<file path="src/rtl/fir_mac_filter.sv">
// Sequential multiply-accumulate FIR stage: one multiplier, TAPS+1 clocks per sample.
// Optional output clamp is built when FIR_SATURATE_EN is defined; otherwise the result wraps.
//
// state | meaning
// IDLE  | waiting for sample_valid; coefficient writes accepted
// MAC   | one tap per clock: acc += d[idx] * c[idx]
// ROUND | round, limit and register out_data, pulse out_valid
module fir_mac_filter #(
    parameter int                 TAPS       = 16,
    parameter logic signed [15:0] COEF_RESET = 16'sd2048
) (
    input  logic                    clk,
    input  logic                    rst,
    input  logic                    sample_valid,
    input  logic [11:0]             sample_in,
    input  logic                    coef_we,
    input  logic [$clog2(TAPS)-1:0] coef_addr,
    input  logic [15:0]             coef_data,
    output logic                    out_valid,
    output logic [11:0]             out_data,
    output logic                    busy,
    output logic                    overrun
);

    localparam int AW   = $clog2(TAPS);
    localparam int ACCW = 28 + AW;
    localparam logic signed [ACCW-1:0] HALF = ACCW'(16384);

    typedef enum logic [1:0] {
        IDLE,
        MAC,
        ROUND
    } state_t;

    state_t                 state;
    logic signed [11:0]     dly  [TAPS];
    logic signed [15:0]     coef [TAPS];
    logic [AW-1:0]          idx;
    logic signed [ACCW-1:0] acc;

    logic signed [11:0]     x_in;
    logic signed [27:0]     d_ext;
    logic signed [27:0]     c_ext;
    logic signed [27:0]     prod;
    logic signed [ACCW-1:0] acc_next;
    logic signed [ACCW-1:0] rnd_sum;
    logic signed [ACCW-1:0] rnd;
    logic [11:0]            r12;

    // Offset-binary ADC code to two's complement: invert the MSB.
    assign x_in = {~sample_in[11], sample_in[10:0]};

    assign d_ext    = {{16{dly[idx][11]}}, dly[idx]};
    assign c_ext    = {{12{coef[idx][15]}}, coef[idx]};
    assign prod     = d_ext * c_ext;
    assign acc_next = acc + {{AW{prod[27]}}, prod};

    assign rnd_sum = acc + HALF;
    assign rnd     = rnd_sum >>> 15;

`ifdef FIR_SATURATE_EN
    localparam logic signed [ACCW-1:0] R_MAX = ACCW'(2047);
    localparam logic signed [ACCW-1:0] R_MIN = ACCW'(-2048);

    always_comb begin
        r12 = rnd[11:0];
        if (rnd > R_MAX) begin
            r12 = 12'h7FF;
        end else if (rnd < R_MIN) begin
            r12 = 12'h800;
        end
    end
`else
    logic unused_rnd;

    // Upper bits are discarded on purpose: two's-complement wrap.
    assign r12        = rnd[11:0];
    assign unused_rnd = ^rnd[ACCW-1:12];
`endif

    assign busy = (state != IDLE);

    always_ff @(posedge clk or posedge rst) begin
        if (rst) begin
            state     <= IDLE;
            idx       <= '0;
            acc       <= '0;
            out_data  <= 12'h800;
            out_valid <= 1'b0;
            overrun   <= 1'b0;
            for (int k = 0; k < TAPS; k++) begin
                dly[k]  <= '0;
                coef[k] <= COEF_RESET;
            end
        end else begin
            out_valid <= 1'b0;
            if ((state != IDLE) && (sample_valid || coef_we)) begin
                overrun <= 1'b1;
            end
            case (state)
                IDLE: begin
                    if (coef_we) begin
                        coef[coef_addr] <= coef_data;
                    end
                    if (sample_valid) begin
                        dly[0] <= x_in;
                        for (int k = 1; k < TAPS; k++) begin
                            dly[k] <= dly[k-1];
                        end
                        acc   <= '0;
                        idx   <= '0;
                        state <= MAC;
                    end
                end
                MAC: begin
                    acc <= acc_next;
                    idx <= idx + AW'(1);
                    if (idx == AW'(TAPS - 1)) begin
                        state <= ROUND;
                    end
                end
                ROUND: begin
                    out_data  <= {~r12[11], r12[10:0]};
                    out_valid <= 1'b1;
                    state     <= IDLE;
                end
                default: state <= IDLE;
            endcase
        end
    end

endmodule

</file>
<file path="config.mk">
export PLATFORM = ihp-sg13g2
export DESIGN_NAME = fir_mac_filter
export DESIGN_NICKNAME = d
export VERILOG_FILES = /design/src/rtl/fir_mac_filter.sv
export SDC_FILE = /design/constraint.sdc
export NUM_CORES = 2
export LEC_CHECK = 0
export BUFFER_PORTS_ARGS = -buffer_cell sg13g2_buf_2
export CAP_MARGIN = 20
export CORE_ASPECT_RATIO = 0.6
export CORE_UTILIZATION = 25
export DETAILED_ROUTE_END_ITERATION = 8
export GPL_ROUTABILITY_DRIVEN = 0
export PLACE_DENSITY = 0.47
export SYNTH_ARGS = -nofsm -noshare
export SYNTH_HDL_FRONTEND = slang
export SYNTH_SLANG_ARGS = --single-unit
</file>
<file path="constraint.sdc">
create_clock -name clk -period 13.7 [get_ports clk]
set_input_delay 0.685 -clock clk [delete_from_list [all_inputs] [get_ports clk]]
set_output_delay 0.685 -clock clk [all_outputs]
set_load 0.05 [all_outputs]
</file>
==> out/metrics.yaml <==
finalCritPeriodShare_pct: 56.9
ys_top_cells_by_area: "dfrbpq_1 (39%), mux2_1 (14%), mux4_1 (7.7%)"
min_period_ns: 7.79
grt.total_usage_pct: 5.88
die_area_um2: 288000
cts-htree-levels: 4
chipWidth_um: 681
synth_most_common_cell: "dfrbpq_1"
nets: 3647
ys_seq_area_share_pct: 38.7
cts_inserted_buffers: 79
synth_warnings: 1
dp_hpwl_um: 105000
crit_start: "idx[1]$_DFFE_PP0P_"
setup_viol: 0
cp_slowest_stage_delay_ns: 0.53
antenna_found_initial: 0
worst_slew_pin_slew_ns: 0.724
postRouteAntennaNets: 0
synth-seq-cells: 495
cap_violations: 0
area.growth.synth_to_final_pct: 3.42
start_util_pct: 25.2
grt_pass1_vias: 27100
drc: 0
synth_top_area_share_pct: 38.7
critPathKind: "reg -> reg"
core_um2: 249000
cts_sinks: 495
cts_setup_buffers: 0
synthDistinctLibCells: 39
via_count: 25000
via_per_inst: 6.93
tap_cells: 0
first_pass_iters: 5
worstSetupStartpointType: "flop"
hold_ws_ns: 0.281
grt_pass1_wl_um: 197000
regToRegEndpoint: "acc[25]$_DFFE_PP0P_"
finalNonFillerCells: 3613
fin_skew_ns: 0.0296
grt_overflow_total: 0
violations: "max-fanout violations"
cp_slowest_cell: "a22oi_1"
fmax_mhz: 128
hold_violations: 0
hold_path_class: "reg -> reg"
crit_end: "acc[25]$_DFFE_PP0P_"
rows: 102
cts_root_buf: "buf_16"
syn_nets: 3605
outcome: "complete, but fails checks"
avgSynthCellArea_um2: 17.5
wl_per_cell_um: 36.9
worstPathRequired_ns: 13.93
max_slew_margin_pct: 71.1
postLayoutCoreUtil_pct: 26.0
grt_max_degree: 17
n_fill_cell: 16600
crit_fanout: 8
drive_gt1_share_pct: 4.57
cts.reportedPaths.clkPinSlew_ns: 0.04
io_pins: 51
hold_buffers: 0
cts-resized-gates: 0
r2r_cells: 38
clk_latency_ns: 0.35
synth_common_cells: "dfrbpq_1 (495), mux2_1 (490), nand2_1 (368)"
io_buffers: 50
drt_iter0_markers: 943
cp.arrival_ns: 8.02
critPathCaptureType: "flop"
r2r_slack_ns: 5.91
rsz0062_at_grt: "false"
maxSlewViolCount: 0
synth.cell_area_um2: 62600
drv_fanout: 1
r2r_start: "idx[1]$_DFFE_PP0P_"
finalSetupTns_ns: 0
syn_inst: 3569
placed_cells: 3530
fp.dieH_um: 423
synthFlopType: "dfrbpq_1"
synth_top_area_cell: "dfrbpq_1"
cts_tree: "built"
clk_path_buf_depth: 3
drt-total-wl_um: 133000
## state kept, by name, indices dropped and copies added, names as in the netlist
register	flops
coef	256
dly	192
acc	27
out_data	12
idx	4
state	2
out_valid	1
overrun	1
## placed cells by master, fill, tap and decap left out, drive strengths merged, types with 97 or more instances in the layout
cell type / Yosys / final
mux4: 126 / 126
xor2: 97 / 97
nand2: 378 / 378
dfrbpq: 495 / 495
o21ai: 240 / 240
nor2: 209 / 209
buf: 411 / 453
a21oi: 166 / 166
mux2: 490 / 490
xnor2: 251 / 251
## cells by family after synthesis
kind of cell / synth area share, %
flops: 38.7
mux: 21.9
simple gates: 14.2
compound gates: 9.50
buf+inv: 7.62
xor+xnor: 8.07
## worst min path at each step
stage               slack (ns)  cells past startpoint                     from                      end
global placement          0.28                      2  out_data[4]$_DFFE_PP0P_  out_data[4]$_DFFE_PP0P_
floorplan                 0.26                      2    coef[203]$_DFFE_PP1P_    coef[203]$_DFFE_PP1P_
detailed placement        0.28                      1      overrun$_DFFE_PP0P_      overrun$_DFFE_PP0P_
finish                    0.28                      1      overrun$_DFFE_PP0P_      overrun$_DFFE_PP0P_
CTS                       0.27                      1     dly[109]$_DFFE_PP0P_      dly[97]$_DFFE_PP0P_
global route              0.29                      2  out_data[9]$_DFFE_PP0P_  out_data[9]$_DFFE_PP0P_
## layout make-up
class                      instances  area [um^2]  share of cell area [%]
antenna                            1         5.44                 0.00841
clock buffer                      81         3670                    5.67
clock inverter                     1         5.44                 0.00841
inverter                          79          439                   0.678
multi-input combinational       2584        33600                    51.9
sequential                       495        24200                    37.4
timing repair buffer             372         2790                    4.31
## stage by stage
stage / cell area, um^2 / worst slack [ns]
final: 64800 / 5.91
after global routing: 64700 / 5.01
after CTS: 64700 / 5.87
after detailed placement: 61100 / 5.92
after global placement: 61100 / 5.94
after floorplan: 62600 / 4.49
## metal layers
layer,track usage (%),vias to the layer above,routed length (um)
Metal1,-,13000,-
Metal2,10.9,11800,56200
Metal3,12.4,227,76100
Metal4,0.0157,4,1040
Metal5,0,-,93
## worst max-delay path: cells and delay by family, from the launching register on
kind | cells | cell delay, ns
buf+inv | 4 | 1.29
simple gates | 15 | 2.84
flops | 1 | 0.26
xor+xnor | 1 | 0.13
mux | 1 | 0.21
compound gates | 17 | 2.92
Power is not shown: default switching activity piles up to over one toggle a cycle in this logic, so the estimate is an artifact.
